--- config.mk ---
export PLATFORM = ihp-sg13g2
export DESIGN_NAME = core_boot_sequencer
export DESIGN_NICKNAME = d
export VERILOG_FILES = /design/src/rtl/core_boot_sequencer.sv
export SDC_FILE = /design/constraint.sdc
export NUM_CORES = 1
export LEC_CHECK = 0
export BUFFER_PORTS_ARGS = -buffer_cell sg13g2_buf_2
export CAP_MARGIN = 10
export CORE_MARGIN = 35
export CORE_UTILIZATION = 45
export DETAILED_ROUTE_END_ITERATION = 12
export PLACE_DENSITY = 0.77
export SETUP_SLACK_MARGIN = 0.15
export SYNTH_ARGS = -nofsm -noshare
export SYNTH_HDL_FRONTEND = slang
export SYNTH_SLANG_ARGS = --single-unit
--- constraint.sdc ---
create_clock -name clk -period 3.5 [get_ports clk]
set_input_delay 0.7 -clock clk [delete_from_list [all_inputs] [get_ports clk]]
set_output_delay 0.7 -clock clk [all_outputs]
set_load 0.01 [all_outputs]
--- src/rtl/core_boot_sequencer.sv ---
// Boot/run controller: packs an LE byte stream into 32-bit imem writes, then releases core reset.
// Latency: imem_we one cycle after the 4th byte of a word; core_resetn rises RST_HOLD cycles after the last write.
// Backpressure: s_ready only in LOAD/CHECK, gaps on s_valid stall; optional checksum word via BOOT_CHECKSUM_EN.
module core_boot_sequencer #(
    parameter int          ADDR_W    = 10,
    parameter logic [31:0] BASE_ADDR = 32'h0,
    parameter int          RST_HOLD  = 4
) (
    input  logic              clk,
    input  logic              reset,
    input  logic              load_start,
    input  logic [ADDR_W:0]   load_words,
    input  logic              s_valid,
    output logic              s_ready,
    input  logic [7:0]        s_data,
    input  logic              halt_req,
    output logic              imem_we,
    output logic [31:0]       imem_addr,
    output logic [31:0]       imem_wdata,
    output logic              core_resetn,
    output logic              running,
    output logic              err,
    output logic [31:0]       run_cycles
);

    typedef enum logic [2:0] {
        IDLE    = 3'd0,
        LOAD    = 3'd1,
`ifdef BOOT_CHECKSUM_EN
        CHECK   = 3'd5,
`endif
        RELEASE = 3'd2,
        RUN     = 3'd3,
        HALT    = 3'd4
    } state_t;

    localparam logic [ADDR_W:0] MAX_WORDS = {1'b1, {ADDR_W{1'b0}}};
    localparam int              HOLD_W    = (RST_HOLD > 1) ? $clog2(RST_HOLD) : 1;
    localparam logic [HOLD_W-1:0] HOLD_LAST = HOLD_W'(RST_HOLD - 1);

    state_t              state;
    logic [ADDR_W:0]     word_cnt;
    logic [ADDR_W:0]     words_q;
    logic [1:0]          byte_idx;
    logic [23:0]         pack;
    logic [HOLD_W-1:0]   hold_cnt;
`ifdef BOOT_CHECKSUM_EN
    logic [31:0]         csum;
`endif

    logic        byte_fire;
    logic [31:0] full_word;

    assign byte_fire = s_valid && s_ready;
    assign full_word = {s_data, pack};

    always_ff @(posedge clk or posedge reset) begin
        if (reset) begin
            state       <= IDLE;
            s_ready     <= 1'b0;
            imem_we     <= 1'b0;
            imem_addr   <= BASE_ADDR;
            imem_wdata  <= 32'h0;
            core_resetn <= 1'b0;
            running     <= 1'b0;
            err         <= 1'b0;
            run_cycles  <= 32'h0;
            word_cnt    <= '0;
            words_q     <= '0;
            byte_idx    <= 2'd0;
            pack        <= 24'h0;
            hold_cnt    <= '0;
`ifdef BOOT_CHECKSUM_EN
            csum        <= 32'h0;
`endif
        end else begin
            imem_we <= 1'b0;
            // Address steps past each written word, including the last one.
            if (imem_we) begin
                imem_addr <= imem_addr + 32'd4;
            end

            case (state)
                IDLE, HALT: begin
                    core_resetn <= 1'b0;
                    running     <= 1'b0;
                    s_ready     <= 1'b0;
                    if (load_start) begin
                        if (load_words > MAX_WORDS) begin
                            err <= 1'b1;
                        end else begin
                            err       <= 1'b0;
                            words_q   <= load_words;
                            word_cnt  <= '0;
                            byte_idx  <= 2'd0;
                            imem_addr <= BASE_ADDR;
`ifdef BOOT_CHECKSUM_EN
                            csum      <= 32'h0;
`endif
                            if (load_words == '0) begin
`ifdef BOOT_CHECKSUM_EN
                                state   <= CHECK;
                                s_ready <= 1'b1;
`else
                                state      <= RELEASE;
                                hold_cnt   <= '0;
                                run_cycles <= 32'h0;
`endif
                            end else begin
                                state   <= LOAD;
                                s_ready <= 1'b1;
                            end
                        end
                    end
                end

                LOAD: begin
                    if (byte_fire) begin
                        if (byte_idx != 2'd3) begin
                            case (byte_idx)
                                2'd0:    pack[7:0]   <= s_data;
                                2'd1:    pack[15:8]  <= s_data;
                                default: pack[23:16] <= s_data;
                            endcase
                            byte_idx <= byte_idx + 2'd1;
                        end else begin
                            imem_we    <= 1'b1;
                            imem_wdata <= full_word;
                            byte_idx   <= 2'd0;
                            word_cnt   <= word_cnt + 1'b1;
`ifdef BOOT_CHECKSUM_EN
                            csum       <= csum + full_word;
`endif
                            if (word_cnt == words_q - 1'b1) begin
                                s_ready <= 1'b0;
`ifdef BOOT_CHECKSUM_EN
                                state   <= CHECK;
`else
                                state      <= RELEASE;
                                hold_cnt   <= '0;
                                run_cycles <= 32'h0;
`endif
                            end
                        end
                    end
                end

`ifdef BOOT_CHECKSUM_EN
                CHECK: begin
                    // Ready drops for the last data write, then reopens for the checksum word.
                    s_ready <= 1'b1;
                    if (byte_fire) begin
                        if (byte_idx != 2'd3) begin
                            case (byte_idx)
                                2'd0:    pack[7:0]   <= s_data;
                                2'd1:    pack[15:8]  <= s_data;
                                default: pack[23:16] <= s_data;
                            endcase
                            byte_idx <= byte_idx + 2'd1;
                        end else begin
                            byte_idx <= 2'd0;
                            s_ready  <= 1'b0;
                            if (full_word == csum) begin
                                state      <= RELEASE;
                                hold_cnt   <= '0;
                                run_cycles <= 32'h0;
                            end else begin
                                err   <= 1'b1;
                                state <= IDLE;
                            end
                        end
                    end
                end
`endif

                RELEASE: begin
                    core_resetn <= 1'b0;
                    s_ready     <= 1'b0;
                    if (hold_cnt == HOLD_LAST) begin
                        state       <= RUN;
                        core_resetn <= 1'b1;
                        running     <= 1'b1;
                    end else begin
                        hold_cnt <= hold_cnt + 1'b1;
                    end
                end

                RUN: begin
                    // Halt edge does not count as a run cycle.
                    if (halt_req) begin
                        state       <= HALT;
                        core_resetn <= 1'b0;
                        running     <= 1'b0;
                    end else if (run_cycles != 32'hFFFF_FFFF) begin
                        run_cycles <= run_cycles + 32'd1;
                    end
                end

                default: begin
                    state       <= IDLE;
                    core_resetn <= 1'b0;
                    running     <= 1'b0;
                    s_ready     <= 1'b0;
                end
            endcase
        end
    end

endmodule

==> reports/summary.txt, run 1 <==
gr ovfl total - 0
vias per cell - 6.23
nets@finish - 930
Hold Vio Cnt, Final - 0
largest cells by area after synthesis - dfrbpq_1 (56%), mux2_1 (9.6%), nor2_1 (3.8%), xor2_1 (3.6%), nand2_1 (2.8%)
post-detail-place hpwl - 21100 µm
critical path peak fanout - 8
Worst Hold Class - flip-flop to flip-flop
synthesized instance count - 721
Worst setup EP type - flip-flop
Reg2Reg Setup Slack - 1.42 ns
Power Dens Cells - 337 nW/µm²
Root Buffer - buf_8
critical path type - input pin to flip-flop
Finish-stage setup viols - 0
Global Route Usage Sum - 0.0615
CP max-delay cell - nand4_1
H-tree depth - 5
Clock power frac - 0.362
Total Die Area - 58800 µm²
max-cap check violation count - 0
Yosys top cell area share - 0.556
RSZ-0062 raised after global routing - false
clock-pin transition on the worst setup and hold timing paths - 0.03 ns
Reg power frac - 0.515
Worst Hold End - core_resetn
# rows - 44
count of pins over their slew limit - 0
Ant. Diodes - 0
sw power - 1110 µW
Worst EP required - 3.75 ns
Initial DRT Pass Iterations - 4
setup bufs post-CTS - 0
Tcrit/Tclk final - 0.629
synthesis-to-finish area growth - 20.2%
synthesized cell area - 13400 µm²
Metal2 WL - 14900 µm
Max VDD drop - 2.84 mV
total number of vias - 5683
Setup crit start kind - input pin
Metal3 WL - 12100 µm
Tmin final - 2.20 ns
commonest cells after routing, fill and taps aside - dfrbpq_1 (152), buf_2 (122), mux2_1 (71)
core area - 28700 µm²
Logic pwr share - 0.122
WHS - 0.309 ns
reg2reg end - run_cycles[24]
commonest non-fill, non-tap cell in the layout - dfrbpq_1
Post-route DRC - 0
Slew @ Worst Pin - 0.376 ns
Die Ht - 242 µm
hold_sp - core_resetn
routability-driven placement congestion ratio - 0.530
Syn Area/Cell - 18.6 µm²
WL per Instance - 30.1 µm
worst reg2reg path startpoint - run_cycles[1]
Critical Path AT - 2.45 ns
initial antenna violation count - 0
largest area contributor in the netlist - dfrbpq_1
IO Port Bufs - 122
# hold bufs at CTS - 0
failing checks - max-fanout violations
Pint - 4310 µW
P_leak - 0.902 µW
Antenna Nets Post-Route - 0
vias in the first global route - 5818
first-pass GRT wire length - 41400 µm
Fmax achieved - 454 MHz
Setup WS post-layout - 1.30 ns
Critical Path Max Stage Delay - 0.34 ns
synth unique cells - 31
Synth Flop Type - dfrbpq_1
Post-Route WL - 27500 µm
clock buffers created by TritonCTS - 49
clock sinks - 152
clk_skew - 0.00611 ns
Tapcell Cnt - 0
Metal4 wire length - 466 µm
Slew headroom - 0.850
R2R depth - 8
status - finished, violations left
Skew-Pair Late Insertion Delay - 0.37 ns
Hold Path Depth - 2
Initial Utilization - 0.467
fraction of layout cells with a size suffix above 1 - 0.193
Syn. warnings - 1
TritonCTS clock tree - built
Cell Chain, Critical Path - buf_2 > nor4_1 > nand3_1 > or2_1 > a221oi_1 > nand4_1 > buf_1 > a22oi_1 > o21ai_1
max-fanout violation count - 1
die width - 242 µm
sequential share of the synthesized area - 0.556
Switching Fraction - 0.205
pre-CTS setup slack - 0.946 ns
Yosys reg bits - 152
Clock Path Buffers - 3
largest net degree at the start of global routing - 17
DR iter-0 viols - 195
# fillers - 1449
num ports - 125
Post-CTS Resized - 0
total negative slack - 0 ns
==> kinds of logic after synthesis <==
| kind of cell | Yosys count | synth area share |
|---|---|---|
| simple gates | 266 | 0.177 |
| compound gates | 103 | 0.0772 |
| mux | 71 | 0.0962 |
| flops | 152 | 0.556 |
| other cells | 1 | 0.000542 |
| xor+xnor | 46 | 0.0499 |
| buf+inv | 82 | 0.0424 |
==> worst max-delay path: cells and delay by family <==
| family | cells | cell delay, ns |
|---|---|---|
| AO/OA/AOI/OAI | 3 | 0.46 |
| AND/OR/NAND/NOR | 4 | 1.00 |
| buffers and inverters | 2 | 0.29 |
==> worst max path at each step <==
| stage | slack (ns) | startpoint | depth (start not counted) | to |
|---|---|---|---|---|
| after floorplan | 1.27 | reset | 1 | byte_idx[0] |
| after global placement | 1.01 | load_words[0] | 9 | run_cycles[25] |
| after detailed placement | 0.95 | load_words[0] | 9 | run_cycles[25] |
| after CTS | 1.33 | load_words[0] | 9 | run_cycles[24] |
| after global routing | 1.09 | load_words[0] | 9 | run_cycles[24] |
| final | 1.30 | load_words[0] | 9 | run_cycles[24] |
==> sequential cells by signal (all words and copies together) (netlist names) <==
signal       count
err              1
imem_we          1
s_ready          1
pack            24
words_q         11
byte_idx         2
core_resetn      1
imem_wdata      32
run_cycles      32
imem_addr       30
state            3
hold_cnt         2
word_cnt        11
running          1
==> metrics by stage <==
stage | power [µW] | instances | cell area (µm²) | util
floorplan | 3260 | 722 | 13400 | -
global placement | 3460 | 855 | 14500 | 0.507
detailed placement | 3480 | 855 | 14500 | 0.507
CTS | 5450 | 912 | 16100 | 0.561
global route | 5630 | 912 | 16100 | 0.561
finish | 5420 | 912 | 16100 | 0.561
==> power by group through the flow <==
stage | Clock, µW | Combinational (µW) | Sequential, µW
after floorplan | 0 | 486 | 2780
after global placement | 0 | 648 | 2810
after detailed placement | 0 | 664 | 2820
after CTS | 1980 | 668 | 2800
after global routing | 2070 | 742 | 2810
final | 1960 | 664 | 2800
==> cell usage after synthesis, drive strengths merged (16+ instances only) <==
cell,n
a21oi,32
buf,44
a21o,16
nor2,70
o21ai,39
xor2,33
nand4,22
inv,38
mux2,71
dfrbpq,152
nand2,52
nand3,38
and2,20
==> layout make-up <==
type                            instances  area, µm²  area share
Clock inverter                          8       43.5     0.00271
Sequential cell                       152       7450       0.463
Clock buffer                           49       1500      0.0935
Timing Repair Buffer                  177       1510      0.0936
Inverter                               38        209      0.0130
Tie cell                                2       14.5    0.000902
Multi-Input combinational cell        486       5370       0.333
==> layer usage <==
| layer | share of wire | vias up | global-route usage |
|---|---|---|---|
| Metal3 | 0.44 | 100 | 0.0994 |
| Metal1 | - | 2990 | - |
| Metal5 | 0 | - | 0 |
| Metal2 | 0.54 | 2593 | 0.151 |
| Metal4 | 0.017 | 0 | 0.000221 |
Note: power is estimated with default switching activity, not from simulation.
==> inputs of run 2 (changes only) <==
- clock period: 3.5 -> 1.8 ns (I/O delays scaled with it)
==> run 2 against run 1 <==
  * Clock power is 94% higher
  * Combinational power is 120% higher
  * Final cell count is 6.6% higher
  * Sequential power is 94% higher
  * Register-to-register slack worse by 1.2 ns
  * Critical path type is now flip-flop to flip-flop
  * Sequential cell count stayed put
  * The run still ends with max-fanout violations unresolved
  * Clock skew is 0.012 ns higher
  * Non-clock buffer count is 60 higher
  * First-iteration DRC count is 81% higher
  * Total power is 98% higher
==> reports/summary.txt, run 2 (synthesis results as in run 1) <==
status - finished, violations left
failing checks - max-fanout violations
commonest non-fill, non-tap cell in the layout - dfrbpq_1
clock sinks - 152
Max VDD drop - 8.46 mV
vias per cell - 6.28
clk_skew - 0.0184 ns
Initial Utilization - 0.467
critical path peak fanout - 5
max-fanout violation count - 1
vias in the first global route - 6112
num ports - 125
Metal3 WL - 12700 µm
commonest cells after routing, fill and taps aside - dfrbpq_1 (143), buf_2 (134), buf_1 (93)
Setup WS post-layout - 0.209 ns
nets@finish - 990
post-layout instance area - 16800 µm²
worst reg2reg path startpoint - run_cycles[26]
count of pins over their slew limit - 0
Worst EP required - 2.04 ns
RSZ-0062 raised after global routing - true
clock buffers created by TritonCTS - 49
Metal4 wire length - 791 µm
Global Route Metal2 Usage - 0.162
max-cap check violation count - 0
post-detail-place hpwl - 21700 µm
reg2reg end - run_cycles[31]
routability-driven placement congestion ratio - 0.530
crit path to - run_cycles[31]
Critical Path AT - 1.83 ns
Tcrit/Tclk final - 0.884
Slew headroom - 0.878
TritonCTS clock tree - built
Ant. Diodes - 0
Total Die Area - 58800 µm²
Post-Route WL - 29200 µm
die width - 242 µm
Skew-Pair Late Insertion Delay - 0.38 ns
Die Ht - 242 µm
synthesis-to-finish area growth - 25.3%
Setup crit start kind - flip-flop
Tmin final - 1.59 ns
R2R depth - 9
# rows - 44
Root Buffer - buf_8
Reg2Reg Setup Slack - 0.21 ns
Worst setup EP type - flip-flop
Metal3 GRT Util - 0.101
Initial DRT Pass Iterations - 5
total number of vias - 6104
crit path launch - run_cycles[26]
Antenna Nets Post-Route - 0
gr ovfl total - 0
Hold Vio Cnt, Final - 0
core area - 28700 µm²
Power Dens Cells - 639 nW/µm²
first-pass GRT wire length - 43100 µm
H-tree depth - 5
DR iter-0 viols - 352
Fmax achieved - 629 MHz
fraction of layout cells with a size suffix above 1 - 0.229
WHS - 0.194 ns
Finish-stage setup viols - 0
Post-route DRC - 0
Largest regs - imem_wdata (32), run_cycles (32), imem_addr (30)
gr busiest metal - Metal2
final cell utilization of the core - 0.585
Metal2 WL - 15800 µm
Worst Hold Class - input pin to flip-flop
# hold bufs at CTS - 0
WL per Instance - 30.0 µm
initial antenna violation count - 0
pre-CTS setup slack - -0.133 ns
Global Route Usage Sum - 0.0640
GR Layer Usage Metal4 - 0
Clock Path Buffers - 3
P_leak - 0.862 µW
critical path type - flip-flop to flip-flop
largest net degree at the start of global routing - 17
Slew @ Worst Pin - 0.307 ns
IO Port Bufs - 122
placed cell areas - 14900 µm²
clock-pin transition on the worst setup and hold timing paths - 0.03 ns
Tapcell Cnt - 0
==> run 2: changes by cell type in the layout (fill, tap and decap cells not counted), sizes merged <==
| cell | change |
|---|---|
| buf | +60 |
==> run 2: worst min path at each step <==
stage | startpoint | slack [ns] | cells past startpoint | endpoint
finish | halt_req | 0.19 | 3 | state[2]
global route | s_data[2] | 0.15 | 2 | pack[10]
CTS | halt_req | 0.17 | 3 | state[2]
detailed placement | core_resetn | 0.31 | 2 | core_resetn
global placement | imem_addr[31] | 0.30 | 2 | imem_addr[31]
floorplan | word_cnt[10] | 0.28 | 1 | word_cnt[10]
==> run 2: power by group <==
group	switching, µW	internal (µW)
Combinational	794	674
Sequential	254	5180
Clock	1160	2650
Total	2210	8500
==> run 2: metal layers <==
metal | share of wire | vias to the layer above
Metal4 | 0.027 | 0
Metal3 | 0.43 | 155
Metal1 | - | 3105
Metal2 | 0.54 | 2844
Metal5 | 0 | -
==> run 2: final cells by class <==
class,count,area (µm²)
Clock buffer,49,1500
Tie cell,2,14.5
Fill cell,1460,11900
Sequential cell,152,7460
Inverter,38,212
Clock inverter,8,43.5
Multi-Input combinational cell,486,5440
Timing Repair Buffer,237,2100
==> run 2: timing repair <==
item | 4_1_cts | 5_1_grt
gates cloned | 0 | 0
endpoints found under the setup margin | 12 | 42
gates resized for setup | 3 | 27
setup buffers | 3 | 22
pin swaps | 7 | 20
==> run 2: stage by stage <==
step / TNS, ns / power [µW] / instances
6_report: 0 / 10700 / 972
5_1_grt: 0 / 11100 / 972
4_1_cts: 0 / 10700 / 950
3_5_place_dp: -2.79 / 6850 / 890
3_3_place_gp: -0.539 / 6810 / 890
2_1_floorplan: 0 / 6340 / 722
==> run 2: critical path, stage by stage (launching register included) <==
cell and delay (ns):
dfrbpq_1 0.21, nand4_1 0.24, nor4_2 0.22, and2_2 0.17
a221oi_1 0.12, nand4_1 0.08, buf_4 0.12, buf_1 0.08
nand2_2 0.11, o21ai_1 0.11
==> inputs of run 3 (changes only) <==
==> constraint.sdc (replaced) <==
create_clock -name clk -period 1.8 [get_ports clk]
set_input_delay 0 -clock clk [delete_from_list [all_inputs] [get_ports clk]]
set_output_delay 0 -clock clk [all_outputs]
set_load 0.01 [all_outputs]
==> run 3 against run 2 <==
  * Worst hold slack better by 0.0090 ns
  * Sequential power about the same
  * Maximum frequency is 3.0% lower
  * The run still ends with max-fanout violations unresolved
==> reports/summary.txt, run 3 (synthesis results as in run 1) <==
status - finished, violations left
failing checks - max-fanout violations
max-fanout violation count - 1
Reg power frac - 0.503
Largest regs - imem_wdata (32), run_cycles (32), imem_addr (30)
clock sinks - 152
DR iter-0 viols - 267
clk_skew - 0.00426 ns
Switching Fraction - 0.207
nets@finish - 1009
Clock power frac - 0.353
Pint - 8550 µW
reg2reg end - run_cycles[22]
Worst setup EP type - flip-flop
Root Buffer - buf_8
Post-Route WL - 28900 µm
Logic pwr share - 0.145
Total Die Area - 58800 µm²
Metal3 WL - 12200 µm
Hold Path Depth - 4
TritonCTS clock tree - built
crit path to - run_cycles[22]
gr ovfl total - 0
Metal2 WL - 15800 µm
Finish-stage setup viols - 0
Setup WS post-layout - 0.160 ns
IO Port Bufs - 122
clock-pin transition on the worst setup and hold timing paths - 0.03 ns
Critical Path AT - 1.88 ns
Tmin final - 1.64 ns
Setup crit start kind - flip-flop
clock buffers created by TritonCTS - 49
max-cap check violation count - 0
Clock Path Buffers - 3
initial antenna violation count - 0
Reg2Reg Setup Slack - 0.16 ns
total negative slack - 0 ns
Worst EP required - 2.04 ns
Metal4 wire length - 836 µm
Die Ht - 242 µm
final cell count without fillers - 991
Tapcell Cnt - 0
num ports - 125
R2R depth - 10
critical path peak fanout - 5
H-tree depth - 5
# rows - 44
sw power - 2230 µW
WL per Instance - 29.1 µm
crit path launch - words_q[0]
Initial DRT Pass Iterations - 4
pre-CTS setup slack - 0.0563 ns
synthesis-to-finish area growth - 28.0%
Ant. Diodes - 0
Initial Utilization - 0.467
P_leak - 0.852 µW
Max VDD drop - 10.0 mV
Tcrit/Tclk final - 0.911
Worst Hold Class - input pin to flip-flop
fraction of layout cells with a size suffix above 1 - 0.231
Post-route DRC - 0
core area - 28700 µm²
post-detail-place hpwl - 21600 µm
Skew-Pair Late Insertion Delay - 0.37 ns
RSZ-0062 raised after global routing - true
count of pins over their slew limit - 0
Fmax achieved - 610 MHz
die width - 242 µm
Hold Vio Cnt, Final - 0
first-pass GRT wire length - 42600 µm
Slew headroom - 0.874
Power Dens Cells - 629 nW/µm²
dpl cells - 888
commonest cells after routing, fill and taps aside - dfrbpq_1 (143), buf_2 (143), buf_1 (79)
worst reg2reg path startpoint - words_q[0]
routability-driven placement congestion ratio - 0.528
Global Route Usage Sum - 0.0630
vias per cell - 5.99
vias in the first global route - 6013
hold_sp - load_words[5]
Slew @ Worst Pin - 0.315 ns
Antenna Nets Post-Route - 0
total number of vias - 5940
critical path type - flip-flop to flip-flop
largest net degree at the start of global routing - 17
-- run 3: cell types whose count changed in the layout (fill, tap and decap cells not counted), moves of 2 or more --
cell,change
buf_1,-14
dlygate4sd3_1,+25
and2_2,-3
inv_2,+2
and2_1,+3
buf_2,+9
-- run 3: how the worst min path moves through the flow --
| stage | to |
|---|---|
| floorplan | state[2] |
| global placement | words_q[4] |
| detailed placement | words_q[5] |
| CTS | words_q[4] |
| global route | words_q[6] |
| finish | words_q[5] |
-- run 3: final cells by class --
| cell class | instances | area [µm²] |
|---|---|---|
| Tie cell | 2 | 14.5 |
| Clock inverter | 8 | 43.5 |
| Multi-Input combinational cell | 486 | 5430 |
| Sequential cell | 152 | 7460 |
| Inverter | 38 | 210 |
| Clock buffer | 49 | 1500 |
| Fill cell | 1420 | 11500 |
| Timing Repair Buffer | 256 | 2460 |
-- run 3: worst max-delay path, cell delays in order, from the launching register on --
cell,delay (ns)
dfrbpq_2,0.19
nor4_2,0.18
buf_2,0.14
xor2_1,0.12
nand3b_1,0.11
a22oi_1,0.16
nand4_1,0.18
buf_2,0.16
buf_2,0.10
a22oi_1,0.10
o21ai_1,0.08
-- run 3: timing repair --
action | CTS | global route
endpoints found under the setup margin | 22 | 53
setup buffers | 6 | 15
endpoints found under the hold margin | 53 | 0
pin swaps | 4 | 18
hold buffers | 25 | 0
resized for setup | 4 | 34
-- run 3: metrics by stage --
step                 util  total power, µW  hold WS, ns  area, µm²
floorplan               -             6350       0.0956      13400
global placement    0.519             6810        0.187      14900
detailed placement  0.519             6860        0.179      14900
CTS                 0.589            10700        0.183      16900
global route        0.598            11100        0.187      17100
finish              0.598            10800        0.203      17100
-- run 3: routing by layer --
metal   vias up  share of wire  GRT usage
Metal1     3134              -          -
Metal2     2696           0.55      0.154
Metal3      110           0.42     0.0998
Metal4        0          0.029    0.00441
Metal5        -              0          0
-- run 3: power by group through the flow --
stage / sequential, µW / clock (µW) / combinational, µW
3_3_place_gp: 5430 / 0 / 1380
3_5_place_dp: 5450 / 0 / 1410
6_report: 5410 / 3800 / 1560
2_1_floorplan: 5400 / 0 / 945
5_1_grt: 5450 / 3990 / 1710
4_1_cts: 5410 / 3830 / 1490
